The PDK used here is IHP SG13G2 with a modified .lib file: the timing, capacitance and power values were changed, while the .lef, .gds and wire RC files are unchanged. All results below are for the modified .lib, and differ from what the original PDK gives.

`src/rtl/mem_arbiter.sv`:
```
// mem_arbiter: two-port (fetch / data) single-outstanding memory arbiter.
//
// Purpose
//   Arbitrates a fetch port (i_*) and a data port (d_*) onto one memory port
//   (mem_*) with a fixed-latency read return. One transaction is in flight at
//   a time and moves through IDLE -> ISSUE -> WAIT -> DONE.
//   Grants are combinational and are only given in IDLE. The data port wins
//   over the fetch port.
//
// Ports
//   clock, reset           - rising-edge clock, async active-low reset
//   i_req/i_addr           - fetch request (held until i_gnt)
//   i_gnt/i_rvalid/i_rdata - fetch grant, completion pulse, read data
//   d_req/d_addr/d_wdata/d_rw/d_size - data request (held until d_gnt)
//   d_gnt/d_rvalid/d_rdata - data grant, completion pulse, load data
//   mem_en/mem_addr/mem_wdata/mem_rw/mem_size/mem_rdata - memory port
//   busy                   - FSM not in IDLE
//
// Configuration
//   ARB_FAIRNESS_EN - when defined, after STARVE_MAX consecutive data grants
//                     made while i_req is pending, the next arbitration goes
//                     to the fetch port.
module mem_arbiter #(
  parameter int unsigned DATAW      = 32,
  parameter int unsigned MEM_LAT    = 2,
  parameter int unsigned STARVE_MAX = 4
) (
  input  logic             clock,
  input  logic             reset,
  input  logic             i_req,
  input  logic [DATAW-1:0] i_addr,
  output logic             i_gnt,
  output logic             i_rvalid,
  output logic [DATAW-1:0] i_rdata,
  input  logic             d_req,
  input  logic [DATAW-1:0] d_addr,
  input  logic [DATAW-1:0] d_wdata,
  input  logic             d_rw,
  input  logic [1:0]       d_size,
  output logic             d_gnt,
  output logic             d_rvalid,
  output logic [DATAW-1:0] d_rdata,
  output logic             mem_en,
  output logic [DATAW-1:0] mem_addr,
  output logic [DATAW-1:0] mem_wdata,
  output logic             mem_rw,
  output logic [1:0]       mem_size,
  input  logic [DATAW-1:0] mem_rdata,
  output logic             busy
);

  typedef enum logic [1:0] {StIdle, StIssue, StWait, StDone} state_e;

  // WAIT lasts MEM_LAT cycles; the counter runs 0..MEM_LAT-1 and the data is
  // captured on its terminal value (MEM_LAT cycles after the mem_en cycle).
  localparam logic [3:0] CntLast = 4'(MEM_LAT - 1);

  state_e           r_state;
  logic [3:0]       r_cnt;
  logic             r_is_data;
  logic [DATAW-1:0] r_addr;
  logic [DATAW-1:0] r_wdata;
  logic             r_rw;
  logic [1:0]       r_size;
  logic             r_mem_en;
  logic             r_i_rvalid;
  logic             r_d_rvalid;
  logic [DATAW-1:0] r_i_rdata;
  logic [DATAW-1:0] r_d_rdata;
  logic             r_busy;

  logic             w_pick_d;
  logic             w_pick_i;
  logic             w_force_i;

`ifdef ARB_FAIRNESS_EN
  localparam int unsigned StarveW = (STARVE_MAX < 1) ? 1 : $clog2(STARVE_MAX + 1);

  logic [StarveW-1:0] r_starve;

  assign w_force_i = i_req && (r_starve == StarveW'(STARVE_MAX));

  // Counts data grants that bypassed a waiting fetch; any fetch grant or an
  // idle cycle without a fetch request restarts the count.
  always_ff @(posedge clock or negedge reset) begin
    if (!reset) begin
      r_starve <= '0;
    end else if (r_state == StIdle) begin
      if (w_pick_i || !i_req) begin
        r_starve <= '0;
      end else if (w_pick_d) begin
        r_starve <= r_starve + 1'b1;
      end
    end
  end
`else
  assign w_force_i = 1'b0;
`endif

  // Reset gating keeps grants low while reset holds the FSM in IDLE.
  always_comb begin
    w_pick_d = 1'b0;
    w_pick_i = 1'b0;
    if (reset && (r_state == StIdle)) begin
      if (d_req && !w_force_i) begin
        w_pick_d = 1'b1;
      end else if (i_req) begin
        w_pick_i = 1'b1;
      end
    end
  end

  assign i_gnt = w_pick_i;
  assign d_gnt = w_pick_d;

  always_ff @(posedge clock or negedge reset) begin
    if (!reset) begin
      r_state    <= StIdle;
      r_cnt      <= '0;
      r_is_data  <= 1'b0;
      r_addr     <= '0;
      r_wdata    <= '0;
      r_rw       <= 1'b0;
      r_size     <= '0;
      r_mem_en   <= 1'b0;
      r_i_rvalid <= 1'b0;
      r_d_rvalid <= 1'b0;
      r_i_rdata  <= '0;
      r_d_rdata  <= '0;
      r_busy     <= 1'b0;
    end else begin
      r_mem_en   <= 1'b0;
      r_i_rvalid <= 1'b0;
      r_d_rvalid <= 1'b0;
      unique case (r_state)
        StIdle: begin
          if (w_pick_d) begin
            r_addr    <= d_addr;
            r_wdata   <= d_wdata;
            r_rw      <= d_rw;
            r_size    <= d_size;
            r_is_data <= 1'b1;
            r_mem_en  <= 1'b1;
            r_busy    <= 1'b1;
            r_state   <= StIssue;
          end else if (w_pick_i) begin
            r_addr    <= i_addr;
            r_wdata   <= '0;
            r_rw      <= 1'b0;
            r_size    <= 2'b10;
            r_is_data <= 1'b0;
            r_mem_en  <= 1'b1;
            r_busy    <= 1'b1;
            r_state   <= StIssue;
          end
        end
        StIssue: begin
          r_cnt   <= '0;
          r_state <= StWait;
        end
        StWait: begin
          if (r_cnt == CntLast) begin
            r_state <= StDone;
            if (r_is_data) begin
              r_d_rvalid <= 1'b1;
              // Writes complete without disturbing the last load data.
              if (!r_rw) begin
                r_d_rdata <= mem_rdata;
              end
            end else begin
              r_i_rvalid <= 1'b1;
              r_i_rdata  <= mem_rdata;
            end
          end else begin
            r_cnt <= r_cnt + 4'd1;
          end
        end
        StDone: begin
          r_busy  <= 1'b0;
          r_state <= StIdle;
        end
      endcase
    end
  end

  assign mem_en    = r_mem_en;
  assign mem_addr  = r_addr;
  assign mem_wdata = r_wdata;
  assign mem_rw    = r_rw;
  assign mem_size  = r_size;
  assign i_rvalid  = r_i_rvalid;
  assign i_rdata   = r_i_rdata;
  assign d_rvalid  = r_d_rvalid;
  assign d_rdata   = r_d_rdata;
  assign busy      = r_busy;

endmodule

```
`config.mk`:
```
export PLATFORM = ihp-sg13g2
export DESIGN_NAME = mem_arbiter
export DESIGN_NICKNAME = d
export VERILOG_FILES = /design/src/rtl/mem_arbiter.sv
export SDC_FILE = /design/constraint.sdc
export NUM_CORES = 1
export LEC_CHECK = 0
export BUFFER_PORTS_ARGS = -buffer_cell sg13g2_buf_2
export CORE_MARGIN = 25
export CORE_UTILIZATION = 40
export CTS_CLUSTER_DIAMETER = 40
export DETAILED_ROUTE_END_ITERATION = 7
export GPL_TIMING_DRIVEN = 0
export LIB_FILES = /design/modified/sg13g2_stdcell_typ_1p20V_25C.lib
export PLACE_DENSITY = 0.78
export RECOVER_POWER = 100
export SLEW_MARGIN = 20
export SYNTH_ARGS = -nofsm -noshare
export SYNTH_HDL_FRONTEND = slang
export SYNTH_SLANG_ARGS = --single-unit
```
`constraint.sdc`:
```
create_clock -name clock -period 1.1 [get_ports clock]
set_input_delay 0.22 -clock clock [delete_from_list [all_inputs] [get_ports clock]]
set_output_delay 0.22 -clock clock [all_outputs]
set_load 0.01 [all_outputs]
```
`ihp-sg13g2_excerpts/config.mk`:
```
# From ihp-sg13g2/config.mk (excerpt)
# A value set with ?= is a default, which the design's own settings replace.
export DONT_USE_CELLS += \
sg13g2_lgcp_1 \
sg13g2_sighold \
sg13g2_slgcp_1 \
sg13g2_dfrbp_2
export CORE_MARGIN ?= 17.5
export PLACE_DENSITY ?= 0.65
export MIN_ROUTING_LAYER    ?= Metal2
export MAX_ROUTING_LAYER    ?= Metal5
```
`ihp-sg13g2_excerpts/tech.lef`:
```
# From ihp-sg13g2/lef/sg13g2_tech.lef (excerpt)
LAYER Metal2
  TYPE ROUTING ;
  DIRECTION VERTICAL ;
  PITCH 0.48 ;
  WIDTH 0.20 ;
END Metal2
LAYER Metal3
  TYPE ROUTING ;
  DIRECTION HORIZONTAL ;
  PITCH 0.42 ;
  WIDTH 0.20 ;
END Metal3
LAYER Metal4
  TYPE ROUTING ;
  DIRECTION VERTICAL ;
  PITCH 0.48 ;
  WIDTH 0.20 ;
END Metal4
LAYER Metal5
  TYPE ROUTING ;
  DIRECTION HORIZONTAL ;
  PITCH 0.42 ;
  WIDTH 0.20 ;
END Metal5
# From ihp-sg13g2/lef/sg13g2_stdcell.lef (excerpt)
SITE CoreSite
  CLASS CORE ;
  SIZE 0.48 BY 3.78 ;
END CoreSite
```
`ihp-sg13g2_excerpts/setRC.tcl`:
```
# From ihp-sg13g2/setRC.tcl (excerpt)
# Resistance in kohm and capacitance in pF, per um of wire. Final timing uses extracted values instead.
set_layer_rc -layer Metal2 -resistance 2.53519E-03 -capacitance 1.69121E-04
set_layer_rc -layer Metal3 -resistance 1.54329E-03 -capacitance 1.82832E-04
set_layer_rc -layer Metal4 -resistance 6.31424E-04 -capacitance 1.66454E-04
set_layer_rc -layer Metal5 -resistance 6.84051E-04 -capacitance 8.57431E-05
set_wire_rc -signal -resistance 2.07259E-03 -capacitance 1.73072E-04
set_wire_rc -clock -resistance 2.48603E-03 -capacitance 1.44812E-04
```
`ihp-sg13g2_excerpts/modified/cells.lib`:
```
/* modified .lib: these are not the original PDK's values */
/* Excerpt of the modified library that the flow read. Cells: for some kinds of gate, the type with
   the most instances after synthesis (run 1). It also covers part of the worst setup path after
   synthesis (run 1). Delay tables are given for some arcs of that path, cut to the rows and columns
   near its slews and loads. Of an arc's conditions, only those that set its delay on the path are
   kept. Further tables are examples, with their first few index points only. Everything else is
   left out. */
/* /design/modified/sg13g2_stdcell_typ_1p20V_25C.lib (modified) */
library (sg13g2_stdcell_typ_1p20V_25C) {
  delay_model : table_lookup;
  capacitive_load_unit (1,pf);
  leakage_power_unit : "1pW";
  time_unit : "1ns";
  voltage_unit : "1V";
  input_threshold_pct_fall : 50;
  input_threshold_pct_rise : 50;
  nom_voltage : 1.2;
  output_threshold_pct_fall : 50;
  output_threshold_pct_rise : 50;
  slew_lower_threshold_pct_fall : 20;
  slew_lower_threshold_pct_rise : 20;
  slew_upper_threshold_pct_fall : 80;
  slew_upper_threshold_pct_rise : 80;
  power_lut_template (POWER_7x7ds1) {
    variable_1 : input_transition_time;
    variable_2 : total_output_net_capacitance;
  }
  lu_table_template (TIMING_DELAY_7x7ds1) {
    variable_1 : input_net_transition;
    variable_2 : total_output_net_capacitance;
  }
  power_lut_template (passive_POWER_7x1ds1) {
    variable_1 : input_transition_time;
  }
  cell (sg13g2_a21o_1) {
    area : 12.7008;
    cell_leakage_power : 202.619;
    pin (X) {
      direction : "output";
      function : "((A1*A2)+B1)";
      max_capacitance : 0.3;
      timing () {
        related_pin : "A1";
        timing_sense : positive_unate;
        timing_type : combinational;
        cell_rise (TIMING_DELAY_7x7ds1) {
          index_1 ("0.0186, 0.0966, 0.174");
          index_2 ("0.001, 0.0234");
          values ( \
            "0.0912686, 0.17115", \
            "0.131807, 0.211829", \
            "0.160536, 0.241827" \
          );
        }
      }
    }
    pin (A1) {
      direction : "input";
      capacitance : 0.00263605;
    }
    pin (A2) {
      direction : "input";
      capacitance : 0.00272312;
    }
    pin (B1) {
      direction : "input";
      capacitance : 0.00255268;
    }
  }
  cell (sg13g2_and2_1) {
    area : 9.072;
    cell_leakage_power : 236.689;
    pin (X) {
      direction : "output";
      function : "(A*B)";
      max_capacitance : 0.3;
      timing () {
        related_pin : "A";
        timing_sense : positive_unate;
        timing_type : combinational;
        cell_rise (TIMING_DELAY_7x7ds1) {
          index_1 ("0.0186, 0.0966");
          index_2 ("0.001, 0.0234");
          values ( \
            "0.0689494, 0.140485", \
            "0.102427, 0.174975" \
          );
        }
      }
    }
    pin (A) {
      direction : "input";
      capacitance : 0.00361044;
    }
    pin (B) {
      direction : "input";
      capacitance : 0.00360129;
    }
  }
  cell (sg13g2_buf_1) {
    area : 7.2576;
    cell_leakage_power : 97.079;
    pin (X) {
      direction : "output";
      function : "A";
      max_capacitance : 0.3;
    }
    pin (A) {
      direction : "input";
      capacitance : 0.0024671;
    }
  }
  cell (sg13g2_buf_16) {
    area : 45.36;
    pin (X) {
      direction : "output";
      function : "A";
      max_capacitance : 4.8;
      timing () {
        related_pin : "A";
        timing_sense : positive_unate;
        timing_type : combinational;
        cell_fall (TIMING_DELAY_7x7ds1) {
          index_1 ("0.0186, 0.0966");
          index_2 ("0.001, 0.3744");
          values ( \
            "0.0587043, 0.120491", \
            "0.093146, 0.156136" \
          );
        }
      }
    }
    pin (A) {
      direction : "input";
      capacitance : 0.0185844;
    }
  }
  cell (sg13g2_buf_8) {
    area : 23.5872;
    pin (X) {
      direction : "output";
      function : "A";
      max_capacitance : 2.4;
      timing () {
        related_pin : "A";
        timing_sense : positive_unate;
        timing_type : combinational;
        cell_rise (TIMING_DELAY_7x7ds1) {
          index_1 ("0.174, 0.3294");
          index_2 ("0.001, 0.1872");
          values ( \
            "0.109997, 0.180658", \
            "0.143075, 0.217887" \
          );
        }
      }
    }
    pin (A) {
      direction : "input";
      capacitance : 0.0093367;
    }
  }
  cell (sg13g2_dfrbpq_1) {
    area : 48.9888;
    cell_leakage_power : 423.728;
    pin (Q) {
      direction : "output";
      function : "IQ";
      max_capacitance : 0.3;
      timing () {
        related_pin : "CLK";
        timing_sense : non_unate;
        timing_type : rising_edge;
        cell_fall (TIMING_DELAY_7x7ds1) {
          index_1 ("0.0186, 0.0966, 0.174");
          index_2 ("0.001, 0.0234");
          values ( \
            "0.149656, 0.202844", \
            "0.186137, 0.239447", \
            "0.210662, 0.263944" \
          );
        }
      }
    }
    pin (CLK) {
      direction : "input";
      capacitance : 0.00279738;
      internal_power () {
        rise_power (passive_POWER_7x1ds1) {
          index_1 ("0.0186, 0.0966, 0.174");
          values ( \
            "0.00596527, 0.00575667, 0.00577093" \
          );
        }
      }
    }
    pin (D) {
      direction : "input";
      capacitance : 0.00143382;
    }
    pin (RESET_B) {
      direction : "input";
      capacitance : 0.00513753;
    }
    ff (IQ,IQN) {
      clear : "RESET_B'";
      clocked_on : "CLK";
      next_state : "D";
    }
  }
  cell (sg13g2_inv_1) {
    area : 5.4432;
    cell_leakage_power : 67.4134;
    pin (Y) {
      direction : "output";
      function : "!(A)";
      max_capacitance : 0.3;
      timing () {
        related_pin : "A";
        timing_sense : negative_unate;
        timing_type : combinational;
        cell_rise (TIMING_DELAY_7x7ds1) {
          index_1 ("0.0186, 0.0966, 0.174");
          index_2 ("0.001, 0.0234");
          values ( \
            "0.013984, 0.0577299", \
            "0.0270867, 0.0866177", \
            "0.0336323, 0.1095" \
          );
        }
      }
    }
    pin (A) {
      direction : "input";
      capacitance : 0.00346961;
    }
  }
  cell (sg13g2_mux2_1) {
    area : 18.144;
    cell_leakage_power : 298.07;
    pin (X) {
      direction : "output";
      function : "(!S*A0)+(S*A1)";
      max_capacitance : 0.3;
      timing () {
        related_pin : "S";
        timing_sense : negative_unate;
        timing_type : combinational;
        when : "(A0 * !A1)";
        cell_fall (TIMING_DELAY_7x7ds1) {
          index_1 ("0.0186, 0.0966");
          index_2 ("0.001, 0.0234");
          values ( \
            "0.11643, 0.171935", \
            "0.144473, 0.199917" \
          );
        }
      }
      internal_power () {
        related_pin : "S";
        rise_power (POWER_7x7ds1) {
          index_1 ("0.0186, 0.0966");
          index_2 ("0.001, 0.0234, 0.039");
          values ( \
            "0.00762449, 0.00794419, 0.00796729", \
            "0.00754776, 0.00785125, 0.00790031" \
          );
        }
      }
    }
    pin (A0) {
      direction : "input";
      capacitance : 0.00291958;
    }
    pin (A1) {
      direction : "input";
      capacitance : 0.00302884;
    }
    pin (S) {
      direction : "input";
      capacitance : 0.00530283;
    }
  }
  cell (sg13g2_nand3_1) {
    area : 9.072;
    cell_leakage_power : 101.134;
    pin (Y) {
      direction : "output";
      function : "!(A*B*C)";
      max_capacitance : 0.3;
      timing () {
        related_pin : "A";
        timing_sense : negative_unate;
        timing_type : combinational;
        cell_rise (TIMING_DELAY_7x7ds1) {
          index_1 ("0.0186, 0.0966");
          index_2 ("0.001, 0.0234, 0.039");
          values ( \
            "0.0207511, 0.0724036, 0.107427", \
            "0.0399283, 0.107218, 0.143368" \
          );
        }
      }
    }
    pin (A) {
      direction : "input";
      capacitance : 0.00408927;
    }
    pin (B) {
      direction : "input";
      capacitance : 0.00427348;
    }
    pin (C) {
      direction : "input";
      capacitance : 0.00423042;
    }
  }
  cell (sg13g2_nor2b_1) {
    area : 9.072;
    cell_leakage_power : 117.232;
    pin (Y) {
      direction : "output";
      function : "!(A+!B_N)";
      max_capacitance : 0.3;
    }
    pin (A) {
      direction : "input";
      capacitance : 0.00344971;
    }
    pin (B_N) {
      direction : "input";
      capacitance : 0.0026738;
    }
  }
  cell (sg13g2_nor4_2) {
    area : 21.7728;
    pin (Y) {
      direction : "output";
      function : "!(A+B+C+D)";
      max_capacitance : 0.6;
      timing () {
        related_pin : "C";
        timing_sense : negative_unate;
        timing_type : combinational;
        cell_rise (TIMING_DELAY_7x7ds1) {
          index_1 ("0.0186, 0.0966");
          index_2 ("0.001, 0.0468, 0.078");
          values ( \
            "0.0649576, 0.260219, 0.391173", \
            "0.0817671, 0.278767, 0.410117" \
          );
        }
      }
    }
    pin (A) {
      direction : "input";
      capacitance : 0.00679548;
    }
    pin (B) {
      direction : "input";
      capacitance : 0.00674625;
    }
    pin (C) {
      direction : "input";
      capacitance : 0.00669303;
    }
    pin (D) {
      direction : "input";
      capacitance : 0.00653008;
    }
  }
  cell (sg13g2_o21ai_1) {
    area : 9.072;
    cell_leakage_power : 112.71;
    pin (Y) {
      direction : "output";
      function : "!((A1+A2)*B1)";
      max_capacitance : 0.3;
      timing () {
        related_pin : "A1";
        timing_sense : negative_unate;
        timing_type : combinational;
        cell_rise (TIMING_DELAY_7x7ds1) {
          index_1 ("0.0186, 0.0966, 0.174");
          index_2 ("0.001, 0.0234");
          values ( \
            "0.0487943, 0.163248", \
            "0.0696043, 0.186903", \
            "0.0831353, 0.207148" \
          );
        }
      }
      internal_power () {
        related_pin : "B1";
        rise_power (POWER_7x7ds1) {
          index_1 ("0.0186, 0.0966");
          index_2 ("0.001, 0.0234, 0.039");
          values ( \
            "0.00100116, 0.00130476, 0.00130026", \
            "0.000910496, 0.00116523, 0.00118827" \
          );
        }
      }
    }
    pin (A1) {
      direction : "input";
      capacitance : 0.00465274;
    }
    pin (A2) {
      direction : "input";
      capacitance : 0.00461003;
    }
    pin (B1) {
      direction : "input";
      capacitance : 0.00442929;
    }
  }
  cell (sg13g2_or2_2) {
    area : 10.8864;
    pin (X) {
      direction : "output";
      function : "(A+B)";
      max_capacitance : 0.6;
      timing () {
        related_pin : "A";
        timing_sense : positive_unate;
        timing_type : combinational;
        cell_fall (TIMING_DELAY_7x7ds1) {
          index_1 ("0.0186, 0.0966");
          index_2 ("0.001, 0.0468");
          values ( \
            "0.129009, 0.212949", \
            "0.161811, 0.24631" \
          );
        }
      }
    }
    pin (A) {
      direction : "input";
      capacitance : 0.00307011;
    }
    pin (B) {
      direction : "input";
      capacitance : 0.00285454;
    }
  }
  cell (sg13g2_or3_1) {
    area : 12.7008;
    cell_leakage_power : 156.061;
    pin (X) {
      direction : "output";
      function : "(A+B+C)";
      max_capacitance : 0.3;
    }
    pin (A) {
      direction : "input";
      capacitance : 0.00324279;
    }
    pin (B) {
      direction : "input";
      capacitance : 0.00315954;
    }
    pin (C) {
      direction : "input";
      capacitance : 0.00300385;
    }
  }
  cell (sg13g2_xor2_1) {
    area : 14.5152;
    cell_leakage_power : 157.094;
    pin (X) {
      direction : "output";
      function : "(A^B)";
      max_capacitance : 0.3;
      timing () {
        related_pin : "A";
        timing_sense : non_unate;
        timing_type : combinational;
        cell_rise (TIMING_DELAY_7x7ds1) {
          index_1 ("0.0186, 0.0966");
          index_2 ("0.001, 0.0234, 0.039");
          values ( \
            "0.0487427, 0.158254, 0.233257", \
            "0.0724919, 0.185727, 0.260974" \
          );
        }
      }
    }
    pin (A) {
      direction : "input";
      capacitance : 0.00586018;
    }
    pin (B) {
      direction : "input";
      capacitance : 0.00523832;
    }
  }
}
```
Results with the modified .lib:
# After elaboration in Yosys (flattened, before gate mapping)
# Index checks and enable logic that the tools add are counted.
[totals] regBits=142 latch_bits=0 ram_bits=0 romBits=0 input_bits=135 out_inout_bits=137 elab_cells=66 memories=0
[classes] n_addsub=1 mul=0 div=0 magnitude_cmp=0 eq_ne=7 shifts=0 n_mux=32 bitwise_logic=2 reduce_logical=11
[op_table] cell="$mux 32" count=4
[op_table] cell="$mux 1" count=19
[op_table] cell="$mux 2" count=5
[op_table] cell="$pmux 2 s4" count=1
[op_table] cell="$pmux 4 s2" count=1
[op_table] cell="$reduce_and 2->1" count=4
[op_table] cell="$reduce_bool 2->1" count=3
[op_table] cell="$add 4x1->4 const B" count=1
[op_table] cell="$eq 2x2->1 const B" count=2
[op_table] cell="$eq 4x1->1 const B" count=1
[op_table] cell="$mux 4" count=1
[op_table] cell="$ne 2x2->1 const B" count=2
[op_table] cell="$reduce_and 4->1" count=1
[op_table] cell="$ne 3x3->1 const B" count=1
[op_table] cell="$reduce_and 3->1" count=1
[op_table] cell="$eq 2x1->1 const B" count=1
[op_table] cell="$logic_not 2->1" count=1
[op_table] cell="$not 1->1" count=2
[op_table] cell="$pmux 1 s2" count=1
[op_table] cell="$logic_and 1x1->1" count=1

# Longest topological paths before layout
# Gate-level depths: netlist (run 1).
[logic_depth] depth_word=6 ltp_mapped=7 ltp_nobuf=4

# Worst setup path before layout (run 1)
# No wires, ideal clock.
[synth_timing] path_type="flip-flop to flip-flop" startpoint="register r_cnt[2]" endpoint="register r_i_rdata[10] (netlist: i_rdata[10])" setup_time_ns=0.116 t_arrival_ns=0.925 t_required_ns=0.984 setup_slack_ns=0.059 stages_incl_launch_ff=6 n_path_buf=2 period_less_slack_ns=1.041 path_cell_list="dfrbpq_1 -> buf_16 -> or2_2 -> nor4_2 -> buf_8 -> mux2_1"
[synth_via] elab_chain_len=2
[synth_lines] element="start, declared" line="59" source="logic [3:0] r_cnt;"
[synth_lines] element="start signal, assigned" line="175" source="r_cnt <= r_cnt + 4'd1;"
[synth_lines] element="$eq 4x1->1" line="162" source="if (r_cnt == CntLast) begin"
[synth_lines] element="$reduce_and 3->1 (no source line)"
[synth_lines] element="end signal, assigned" line="172" source="r_i_rdata <= mem_rdata;"
[synth_lines] element="end, declared" line="68" source="logic [DATAW-1:0] r_i_rdata;"
# No other way between the ends.
# A chain may end at the register's enable or synchronous reset.

# Final worst setup path (run 1)
[layout_timing] startpoint="register r_state[0]" endpoint="output i_gnt"
[layout_via] elab_chain_len=3
[layout_lines] element="start, declared" line="58" source="state_e r_state;"
[layout_lines] element="start signal, assigned" line="118" source="r_state <= StIdle;"
[layout_lines] element="start signal, assigned" line="145" source="r_state <= StIssue;"
[layout_lines] element="start signal, assigned" line="154" source="r_state <= StIssue;"
[layout_lines] element="$logic_not 2->1" line="104" source="if (reset && (r_state == StIdle)) begin"
[layout_lines] element="$logic_and 1x1->1" line="104"
[layout_lines] element="$mux 1" line="104"
[layout_lines] element="end, declared" line="32" source="output logic i_gnt,"
# No other way between the ends.

# Cells and area after synthesis (run 1), for the excerpt's cell types
[synth_cell_usage] cell="dfrbpq_1" count=142 total_area_um2=6956.4
[synth_cell_usage] cell="o21ai_1" count=70 total_area_um2=635.0
[synth_cell_usage] cell="nand3_1" count=69 total_area_um2=626.0
[synth_cell_usage] cell="mux2_1" count=63 total_area_um2=1143.1
[synth_cell_usage] cell="inv_1" count=41 total_area_um2=223.2
[synth_cell_usage] cell="buf_1" count=25 total_area_um2=181.4
[synth_cell_usage] cell="nor2b_1" count=8 total_area_um2=72.6
[synth_cell_usage] cell="buf_8" count=3 total_area_um2=70.8
[synth_cell_usage] cell="a21o_1" count=2 total_area_um2=25.4
[synth_cell_usage] cell="and2_1" count=2 total_area_um2=18.1
[synth_cell_usage] cell="buf_16" count=1 total_area_um2=45.4
[synth_cell_usage] cell="nor4_2" count=1 total_area_um2=21.8
[synth_cell_usage] cell="xor2_1" count=1 total_area_um2=14.5
[synth_cell_usage] cell="or3_1" count=1 total_area_um2=12.7
[synth_cell_usage] cell="or2_2" count=1 total_area_um2=10.9
[synth_cell_usage] cell="types not in the excerpt (13)" count=146 total_area_um2=1427.9
[synth_cell_usage] cell="all cells" count=576 total_area_um2=11485.1

# Worst setup path after synthesis (run 1), arc by arc
# No wires, ideal clock.
[synth_launch] path_type="flip-flop to flip-flop" launch_clk_at_ns=0.0000
[synth_arcs] cell="dfrbpq_1" arc="CLK to Q" edge_in_out="rise to fall" in_slew_ns=0.0000 load_cap_pF=0.0183 arc_delay_ns=0.1820
[synth_arcs] cell="buf_16" arc="A to X" edge_in_out="fall to fall" in_slew_ns=0.0621 load_cap_pF=0.0244 arc_delay_ns=0.0818
[synth_arcs] cell="or2_2" arc="A to X" edge_in_out="fall to fall" in_slew_ns=0.0205 load_cap_pF=0.0108 arc_delay_ns=0.1477
[synth_arcs] cell="nor4_2" arc="C to Y" edge_in_out="fall to rise" in_slew_ns=0.0481 load_cap_pF=0.0392 arc_delay_ns=0.2346
[synth_arcs] cell="buf_8" arc="A to X" edge_in_out="rise to rise" in_slew_ns=0.2713 load_cap_pF=0.0535 arc_delay_ns=0.1514
[synth_arcs] cell="mux2_1" arc="S to X" edge_in_out="rise to fall" in_slew_ns=0.0464 load_cap_pF=0.0014 arc_delay_ns=0.1275
[synth_path_end] t_arrival_ns=0.9249 t_required_ns=0.9836 setup_slack_ns=0.0587

Results with the modified .lib:
==> results.yml, run 1 <==
setup_path:
  cp.arrival_ns: 0.96
  cp-startpoint: "r_state[0]"
  crit_type: "reg -> out"
  timing.rr.start: "r_state[0]"
  required_ns: 0.88
  critPathCaptureType: "output port"
  worstPathMaxFanout: 2
  r2r_cells: 10
  cp-start-kind: "flip-flop"
global_routing:
  grtUsagemetal4: 0.003661
  grt.overflow.total: 0
  gr-max-usage-layer: "Metal2"
  track_usage: 0.09498
  grt_pass1_wl_mm: 50.82
  antenna_found_initial: 0
  use_metal2: 0.2322
  grt_start_max_net_pins: 17
  grt_pass1_vias: 6426
  use_metal3: 0.1529
sta:
  drv_slew: 0
  slew_headroom: 0.8933
  drv_fanout: 1
  tightest_slew_ns: 0.2674
  hold_viol: 0
  fin_skew_ns: 0.005188
  fin_crit_ns: 1.180
  setup_viol: 53
  rsz0062_at_grt: "true"
  final.setup.worst_slack_ns: -0.07995
  hold_slack_ns: 0.01891
  finalSetupTns_ns: -1.756
  min_period_over_period: 1.073
  fmax_mhz: 847.5
cts:
  worstSkewPairLatency_ns: 0.35
  cts.path.max_buffers: 3
  htree_levels: 5
  cts_made_buffers: 49
  cts_root_buf: "buf_8"
  cts_sinks: 142
  clk_pin_slew_worst_paths_ns: 0.02
  cts_tree: "built"
power:
  p_sw_frac: 0.4011
  ir_drop_v: 0.01187
  p_comb_frac: 0.344
  p_int_w: 0.01004
  pwr-share-seq: 0.394
  p_switching_w: 0.006727
  power_w: 0.01677
  power_leakage_nw: 717.8
  power_density_nw_per_um2: 1001
  pwr-share-clk: 0.263
layout:
  nets: 1137
  drive_above_1_share: 0.2663
  area_delta_synth_final_pct: 45.89
  mostFrequentLayoutCell: "buf_1"
  n_antenna_cell: 0
  layout_common_cells: "buf_1, buf_2, dfrbpq_1, o21ai_1, nand3_1"
  final_util: 0.5963
worst_hold_path:
  min_delay_path_depth: 3
  hold_start: "d_wdata[4]"
  hold_class: "in -> reg"
floorplan:
  io_pins: 272
  core-area_um2: 28100
  die-area_um2: 48160
  start_util: 0.4087
  rows: 44
  die_h_um: 219.5
  taps: 0
  chipWidth_um: 219.5
routing:
  drt_iter0_drc: 372
  dr_total_vias: 6233
  wl_per_cell_um: 34.76
  remaining_drc_errors: 0
  dr.pass1.iters: 5
  viasPerCell: 6.147
  ant_nets: 0
  routed_wl_mm: 35.25
synthesis:
  synth_area_leaders: "dfrbpq_1, mux2_1, nand4_1"
  synth_seq_cells: 142
  seq_area_frac_synth: 0.6057
  syn_inst: 576
  yosysWarnings: 1
  synth_cell_type_count: 28
  netlist.area_leader.share: 0.6057
  yosysTopAreaCell: "dfrbpq_1"
  avgSynthCellArea_um2: 19.94
  synthesis.nets: 711
  syn_area_um2: 11490
placement:
  dp_slack_ns: -1.273
  place.gp.congestion: 0.5880
  port_buffers: 271
  dp.final_hpwl_mm: 27.01
outcome:
  violations: "fanout limit, setup timing"
  run_status: "complete, but fails checks"
run:
  cap_violations: 0
==> worst max-delay path: stages, from the launching register on <==
cell and delay [ns]:
dfrbpq_2 0.18, nor2b_2 0.06, buf_8 0.08, buf_16 0.06, buf_16 0.06, nand2_2 0.05
nor2_2 0.06, buf_8 0.07
==> area by class of cell <==
type	count	area (µm²)
fill	1425	11350
sequential	142	6962
inverter	42	230.4
timing repair buffer	378	3567
buffer	48	571.5
multi-input combinational	341	3794
clock buffer	63	1631
==> synth_stat cells, drive strengths merged <==
| library cell | instances |
|---|---|
| a21o | 2 |
| a21oi | 1 |
| a22oi | 2 |
| and2 | 2 |
| and3 | 1 |
| buf | 51 |
| dfrbpq | 142 |
| inv | 42 |
| mux2 | 65 |
| nand2 | 37 |
| nand2b | 3 |
| nand3 | 69 |
| nand3b | 3 |
| nand4 | 67 |
| nor2 | 6 |
| nor2b | 8 |
| nor3 | 1 |
| nor4 | 1 |
| o21ai | 70 |
| or2 | 1 |
| or3 | 1 |
| xor2 | 1 |
==> per-layer routing <==
| metal | part of all wire | vias up | wire length, µm |
|---|---|---|---|
| Metal4 | 0.042 | 0 | 1494 |
| Metal2 | 0.50 | 2972 | 17730 |
| Metal1 | - | 3032 | - |
| Metal5 | 0 | - | 0 |
| Metal3 | 0.45 | 229 | 16020 |
==> registers in the layout, indices dropped and copies added (netlist names) <==
signal     cells
r_is_data      1
mem_size       2
mem_wdata     32
r_state        2
mem_en         1
d_rvalid       1
i_rdata       32
mem_rw         1
r_cnt          4
d_rdata       32
busy           1
mem_addr      32
i_rvalid       1
==> kinds of logic (layout without fill, tap and decap cells) <==
| group | after synthesis | count (layout) | synth area share |
|---|---|---|---|
| compound gates | 75 | 75 | 0.06018 |
| mux | 65 | 65 | 0.1030 |
| flops | 142 | 142 | 0.6057 |
| buf+inv | 93 | 531 | 0.06525 |
| simple gates | 200 | 200 | 0.1646 |
| xor+xnor | 1 | 1 | 0.001264 |
==> power groups by stage <==
stage | Sequential, W | Combinational [W] | Clock, W
final | 0.00660 | 0.00576 | 0.00441
after global routing | 0.00678 | 0.00636 | 0.00468
after CTS | 0.00663 | 0.00593 | 0.00442
after detailed placement | 0.00661 | 0.00560 | 0
after global placement | 0.00654 | 0.00530 | 0
after floorplan | 0.00690 | 0.00251 | 0
==> what timing repair did <==
action	4_1_cts	5_1_grt
hold buffers	14	0
pin swaps	4	6
setup endpoints to repair	130	112
setup buffers	19	10
gates resized for setup	76	31
endpoints found under the hold margin	14	0
==> path summary, 6_finish.rpt <==
check | to | slack [ns]
min in group asynchronous | i_rdata[9] | 0.04
max in group asynchronous | i_rdata[26] | 0.20
max | i_gnt | -0.08
max reg2reg | mem_wdata[30] | -0.07
min | mem_wdata[4] | 0.02
min reg2reg | mem_wdata[20] | 0.26
==> stage by stage <==
| stage | std cells | area [µm²] |
|---|---|---|
| finish | 1014 | 16760 |
| detailed placement | 917 | 14450 |
| floorplan | 576 | 11490 |
| CTS | 1009 | 16850 |
| global placement | 847 | 13940 |
| global route | 1014 | 16760 |
Note: power is estimated with default switching activity, not from simulation.
==> run 2: changes to the inputs <==
--- a/config.mk
+++ b/config.mk
@@ -7,12 +7,12 @@
 export LEC_CHECK = 0
 export BUFFER_PORTS_ARGS = -buffer_cell sg13g2_buf_2
 export CORE_MARGIN = 25
-export CORE_UTILIZATION = 40
+export CORE_UTILIZATION = 45
 export CTS_CLUSTER_DIAMETER = 40
 export DETAILED_ROUTE_END_ITERATION = 7
 export GPL_TIMING_DRIVEN = 0
 export LIB_FILES = /design/modified/sg13g2_stdcell_typ_1p20V_25C.lib
-export PLACE_DENSITY = 0.78
+export PLACE_DENSITY = 0.85
 export RECOVER_POWER = 100
 export SLEW_MARGIN = 20
 export SYNTH_ARGS = -nofsm -noshare
Results with the modified .lib:
==> run 2 against run 1 <==
The run still ends with fanout limit, setup timing unresolved; first-iteration DRC count rose by 16%; count of clock-buffer cells in the layout did not move; clock skew barely moved; non-clock buffer count fell by 3; final cell count fell by 0.30%; combinational power rose by 2%; sequential power rose by 0.9%; wire length fell by 1.6%; setup slack improved by 0.015 ns; flip-flop and latch count did not move; fmax rose by 1.3%; clock power fell by 1%; critical path type unchanged; critical endpoint unchanged; largest cell class unchanged; largest power group unchanged.
==> results.yml, run 2 (synthesized netlist as in run 1, its figures left out) <==
sta:
  slew_headroom: 0.9037
  min_period_over_period: 1.059
  fmax_mhz: 858.7
  final.setup.worst_slack_ns: -0.06453
  fin_skew_ns: 0.005530
  finalSetupTns_ns: -0.1056
  hold_viol: 0
  hold_slack_ns: 0.01847
  drv_fanout: 1
  drv_slew: 0
  fin_crit_ns: 1.165
  tightest_slew_ns: 0.2414
  rsz0062_at_grt: "true"
  setup_viol: 2
floorplan:
  core-area_um2: 24620
  start_util: 0.4664
  die-area_um2: 44000
  die_h_um: 209.8
  rows: 41
  taps: 0
  io_pins: 272
  chipWidth_um: 209.8
routing:
  dr_total_vias: 6094
  remaining_drc_errors: 0
  dr.pass1.iters: 5
  viasPerCell: 6.028
  dr_wl_metal4_mm: 1.655
  wl_metal2_mm: 17.35
  metal3WireLength_mm: 15.67
  drt_iter0_drc: 431
  ant_nets: 0
  wl_per_cell_um: 34.32
  routed_wl_mm: 34.70
layout:
  n_antenna_cell: 0
  nets: 1134
  final_util: 0.6756
  layout.cells.non_filler: 1011
  mostFrequentLayoutCell: "buf_2"
  area_delta_synth_final_pct: 44.83
  layout_common_cells: "buf_2, buf_1, dfrbpq_1, o21ai_1, nand3_1"
  drive_above_1_share: 0.3373
global_routing:
  use_metal2: 0.2438
  gr-max-usage-layer: "Metal2"
  grtUsagemetal4: 0.006667
  grt.overflow.total: 0
  track_usage: 0.1010
  grt_pass1_wl_mm: 50.09
  use_metal3: 0.1628
  grt_start_max_net_pins: 17
  grt_pass1_vias: 6316
  antenna_found_initial: 0
setup_path:
  crit_type: "reg -> out"
  required_ns: 0.88
  critPathMostFrequentCell: "buf_8"
  reg2reg_slack_ns: 0.01
  path_delay_family: "buffers and inverters"
  crit_path_max_incr_delay_ns: 0.18
  critPathCaptureType: "output port"
  cp.arrival_ns: 0.94
  worstPathMaxFanout: 3
  crit_chain: "nor2b_1, buf_2, buf_8, buf_16, nand2_2, nor2_2, buf_8"
  cpMaxStageDelayCell: "dfrbpq_2"
  cp-start-kind: "flip-flop"
  path_buf_inv: 4
cts:
  worstSkewPairLatency_ns: 0.35
  cts.path.max_buffers: 3
  cts_made_buffers: 49
  htree_levels: 5
  cts_tree: "built"
  cts_root_buf: "buf_8"
  cts_sinks: 142
  clk_pin_slew_worst_paths_ns: 0.02
placement:
  place.gp.congestion: 0.5873
  dp.cells: 917
  port_buffers: 271
  dp_slack_ns: -0.8641
  dp.final_hpwl_mm: 26.68
power:
  power_leakage_nw: 544.7
  power_density_nw_per_um2: 1016
  ir_drop_v: 0.008247
outcome:
  violations: "fanout limit, setup timing"
  run_status: "complete, but fails checks"
worst_hold_path:
  hold_class: "in -> reg"
run:
  cap_violations: 0
-- run 2: per-layer routing --
| layer | part of all wire | vias up |
|---|---|---|
| Metal1 | - | 3019 |
| Metal2 | 0.50 | 2847 |
| Metal3 | 0.45 | 222 |
| Metal4 | 0.048 | 6 |
| Metal5 | 0.00049 | - |
-- run 2: power breakdown --
group | total (W) | switching, W | internal, W
combinational | 0.00588 | 0.00376 | 0.00213
sequential | 0.00666 | 0.00104 | 0.00562
clock | 0.00436 | 0.00195 | 0.00241
-- run 2: layout make-up --
type | count | area [µm²]
buffer | 49 | 595.1
inverter | 42 | 230.4
timing repair buffer | 374 | 3418
fill | 1156 | 7989
multi-input combinational | 341 | 3799
clock buffer | 63 | 1631
sequential | 142 | 6960
-- run 2: path summary, 6_finish.rpt --
check                         startpoint             to  depth (start not counted)
min in group asynchronous          reset    mem_addr[0]                          2
setup / recovery              r_state[0]          i_gnt                          7
setup reg to reg                r_cnt[2]    i_rdata[27]                          7
hold reg to reg            mem_wdata[22]  mem_wdata[22]                          2
hold / removal                d_wdata[9]   mem_wdata[9]                          3
max in group asynchronous          reset    d_rdata[10]                          5
-- run 2: worst reg2reg max path, stage by stage, from the launching register on --
cell and delay [ns]:
dfrbpq_1 0.19, buf_16 0.08, or2_2 0.15, nor4_2 0.09
buf_8 0.10, buf_8 0.07, buf_4 0.12, mux2_1 0.16
-- run 2: metrics by stage --
step / cell area, µm² / power (W)
global placement: 13940 / 0.01178
floorplan: 11490 / 0.009403
detailed placement: 14450 / 0.01221
global route: 16630 / 0.01796
CTS: 16610 / 0.01698
finish: 16630 / 0.01690
-- run 2: repair_timing --
item,4_1_cts,5_1_grt
endpoints found under the hold margin,2,1
setup endpoints to repair,129,108
pin swaps,6,4
setup buffers,24,13
resized for setup,62,29
hold buffers,2,1
==> run 3: changes to the inputs <==
--- a/config.mk
+++ b/config.mk
@@ -12,6 +12,7 @@
 export DETAILED_ROUTE_END_ITERATION = 7
 export GPL_TIMING_DRIVEN = 0
 export LIB_FILES = /design/modified/sg13g2_stdcell_typ_1p20V_25C.lib
+export MAX_ROUTING_LAYER = Metal4
 export PLACE_DENSITY = 0.85
 export RECOVER_POWER = 100
 export SLEW_MARGIN = 20
Results with the modified .lib:
==> run 3 against run 2 <==
The run still ends with fanout limit, setup timing unresolved; power shrank 0.49%; count of clock-buffer cells in the layout unchanged; setup slack better by 0.00094 ns; critical path depth stayed put; first-iteration DRC count decreased by 6.5%; largest cell class unchanged; largest power group unchanged; register-to-register slack is essentially flat; flip-flop and latch count is the same.
==> results.yml, run 3 (synthesized netlist as in run 1, its figures left out) <==
sta:
  fmax_mhz: 859.4
  drv_fanout: 1
  slew_headroom: 0.9069
  hold_slack_ns: 0.01808
  fin_crit_ns: 1.164
  setup_viol: 2
  rsz0062_at_grt: "true"
  hold_viol: 0
  fin_skew_ns: 0.005676
  final.setup.worst_slack_ns: -0.06359
  tightest_slew_ns: 0.2335
  min_period_over_period: 1.058
  drv_slew: 0
routing:
  routed_wl_mm: 34.46
  dr_total_vias: 6086
  remaining_drc_errors: 0
  dr.pass1.iters: 5
  dr_wl_metal4_mm: 1.504
  ant_nets: 0
  viasPerCell: 6.044
  wl_per_cell_um: 34.22
  metal3WireLength_mm: 15.66
  drt_iter0_drc: 403
  wl_metal2_mm: 17.30
setup_path:
  timing.rr.start: "r_cnt[2]"
  worstPathMaxFanout: 3
  cp-startpoint: "r_state[0]"
  cp-start-kind: "flip-flop"
  reg2reg_slack_ns: 0.02
  r2r_cells: 7
  critPathCaptureType: "output port"
  worstSetupEndpoint: "i_gnt"
  cp.arrival_ns: 0.94
  required_ns: 0.88
  crit_type: "reg -> out"
  r2r-end: "i_rdata[19]"
cts:
  cts_tree: "built"
  cts_sinks: 142
  clk_pin_slew_worst_paths_ns: 0.02
  worstSkewPairLatency_ns: 0.35
  cts_root_buf: "buf_8"
  htree_levels: 5
  cts_made_buffers: 49
  cts.path.max_buffers: 3
layout:
  layout_common_cells: "buf_2, buf_1, dfrbpq_1, o21ai_1, nand3_1"
  nets: 1130
  final_util: 0.6731
  layout.cells.non_filler: 1007
  drive_above_1_share: 0.3317
  area_delta_synth_final_pct: 44.31
  n_antenna_cell: 0
  mostFrequentLayoutCell: "buf_2"
  design_area_um2: 16570
outcome:
  violations: "fanout limit, setup timing"
  run_status: "complete, but fails checks"
power:
  ir_drop_v: 0.008294
  power_density_nw_per_um2: 1015
  power_leakage_nw: 545.5
run:
  cap_violations: 0
global_routing:
  grt_start_max_net_pins: 17
  antenna_found_initial: 0
  grt_pass1_wl_mm: 50.14
  grt.overflow.total: 0
  track_usage: 0.1399
  grt_pass1_vias: 6377
floorplan:
  taps: 0
  io_pins: 272
  die-area_um2: 44000
  chipWidth_um: 209.8
  rows: 41
  die_h_um: 209.8
  core-area_um2: 24620
  start_util: 0.4664
placement:
  port_buffers: 271
  dpl-instance-area_um2: 14450
  dp_slack_ns: -0.8641
  dp.final_hpwl_mm: 26.68
  dp.cells: 917
  place.gp.congestion: 0.7361
worst_hold_path:
  hold_class: "in -> reg"
## run 3: final cells by class
cell class	count	area, µm²
multi-input combinational	341	3799
sequential	142	6960
fill	1164	8049
timing repair buffer	370	3358
buffer	49	595.1
clock buffer	63	1631
inverter	42	230.4
## run 3: worst max-delay path: stages, from the launching register on
cell and delay, ns:
dfrbpq_2 0.18, nor2b_1 0.04, buf_2 0.08, buf_8 0.07
buf_16 0.06, nand2_2 0.04, nor2_2 0.05, buf_8 0.07
## run 3: worst min-delay path by stage
stage / startpoint / end / slack (ns) / cells past startpoint
global placement: mem_wdata[15] / mem_wdata[15] / 0.26 / 2
CTS: d_wdata[27] / mem_wdata[27] / 0.0006 / 3
detailed placement: mem_wdata[0] / mem_wdata[0] / 0.26 / 2
global route: d_wdata[14] / mem_wdata[14] / 0.002 / 3
floorplan: r_is_data / i_rvalid / 0.25 / 1
finish: d_wdata[9] / mem_wdata[9] / 0.02 / 3
## run 3: power by group
| group | internal [W] | switching, W |
|---|---|---|
| clock network | 0.00241 | 0.00195 |
| logic | 0.00209 | 0.00371 |
| registers | 0.00562 | 0.00105 |
| total | 0.0101 | 0.00670 |
## run 3: metrics by stage
stage	total power, W	TNS (ns)
3_5_place_dp	0.01221	-54.59
6_report	0.01682	-0.1029
2_1_floorplan	0.009403	0
5_1_grt	0.01788	-0.6458
3_3_place_gp	0.01178	-238.50
4_1_cts	0.01698	-0.3278
## run 3: per-layer routing
layer / share of wire / global-route usage
Metal2: 0.50 / 0.2425
Metal5: 0 / -
Metal3: 0.45 / 0.1631
Metal4: 0.044 / 0.007942
## run 3: timing repair
action / CTS / global route
setup buffers: 24 / 9
resized for setup: 62 / 27
pin swaps: 6 / 2
endpoints found under the setup margin: 129 / 108
hold endpoints to repair: 2 / 1
hold buffers: 2 / 1
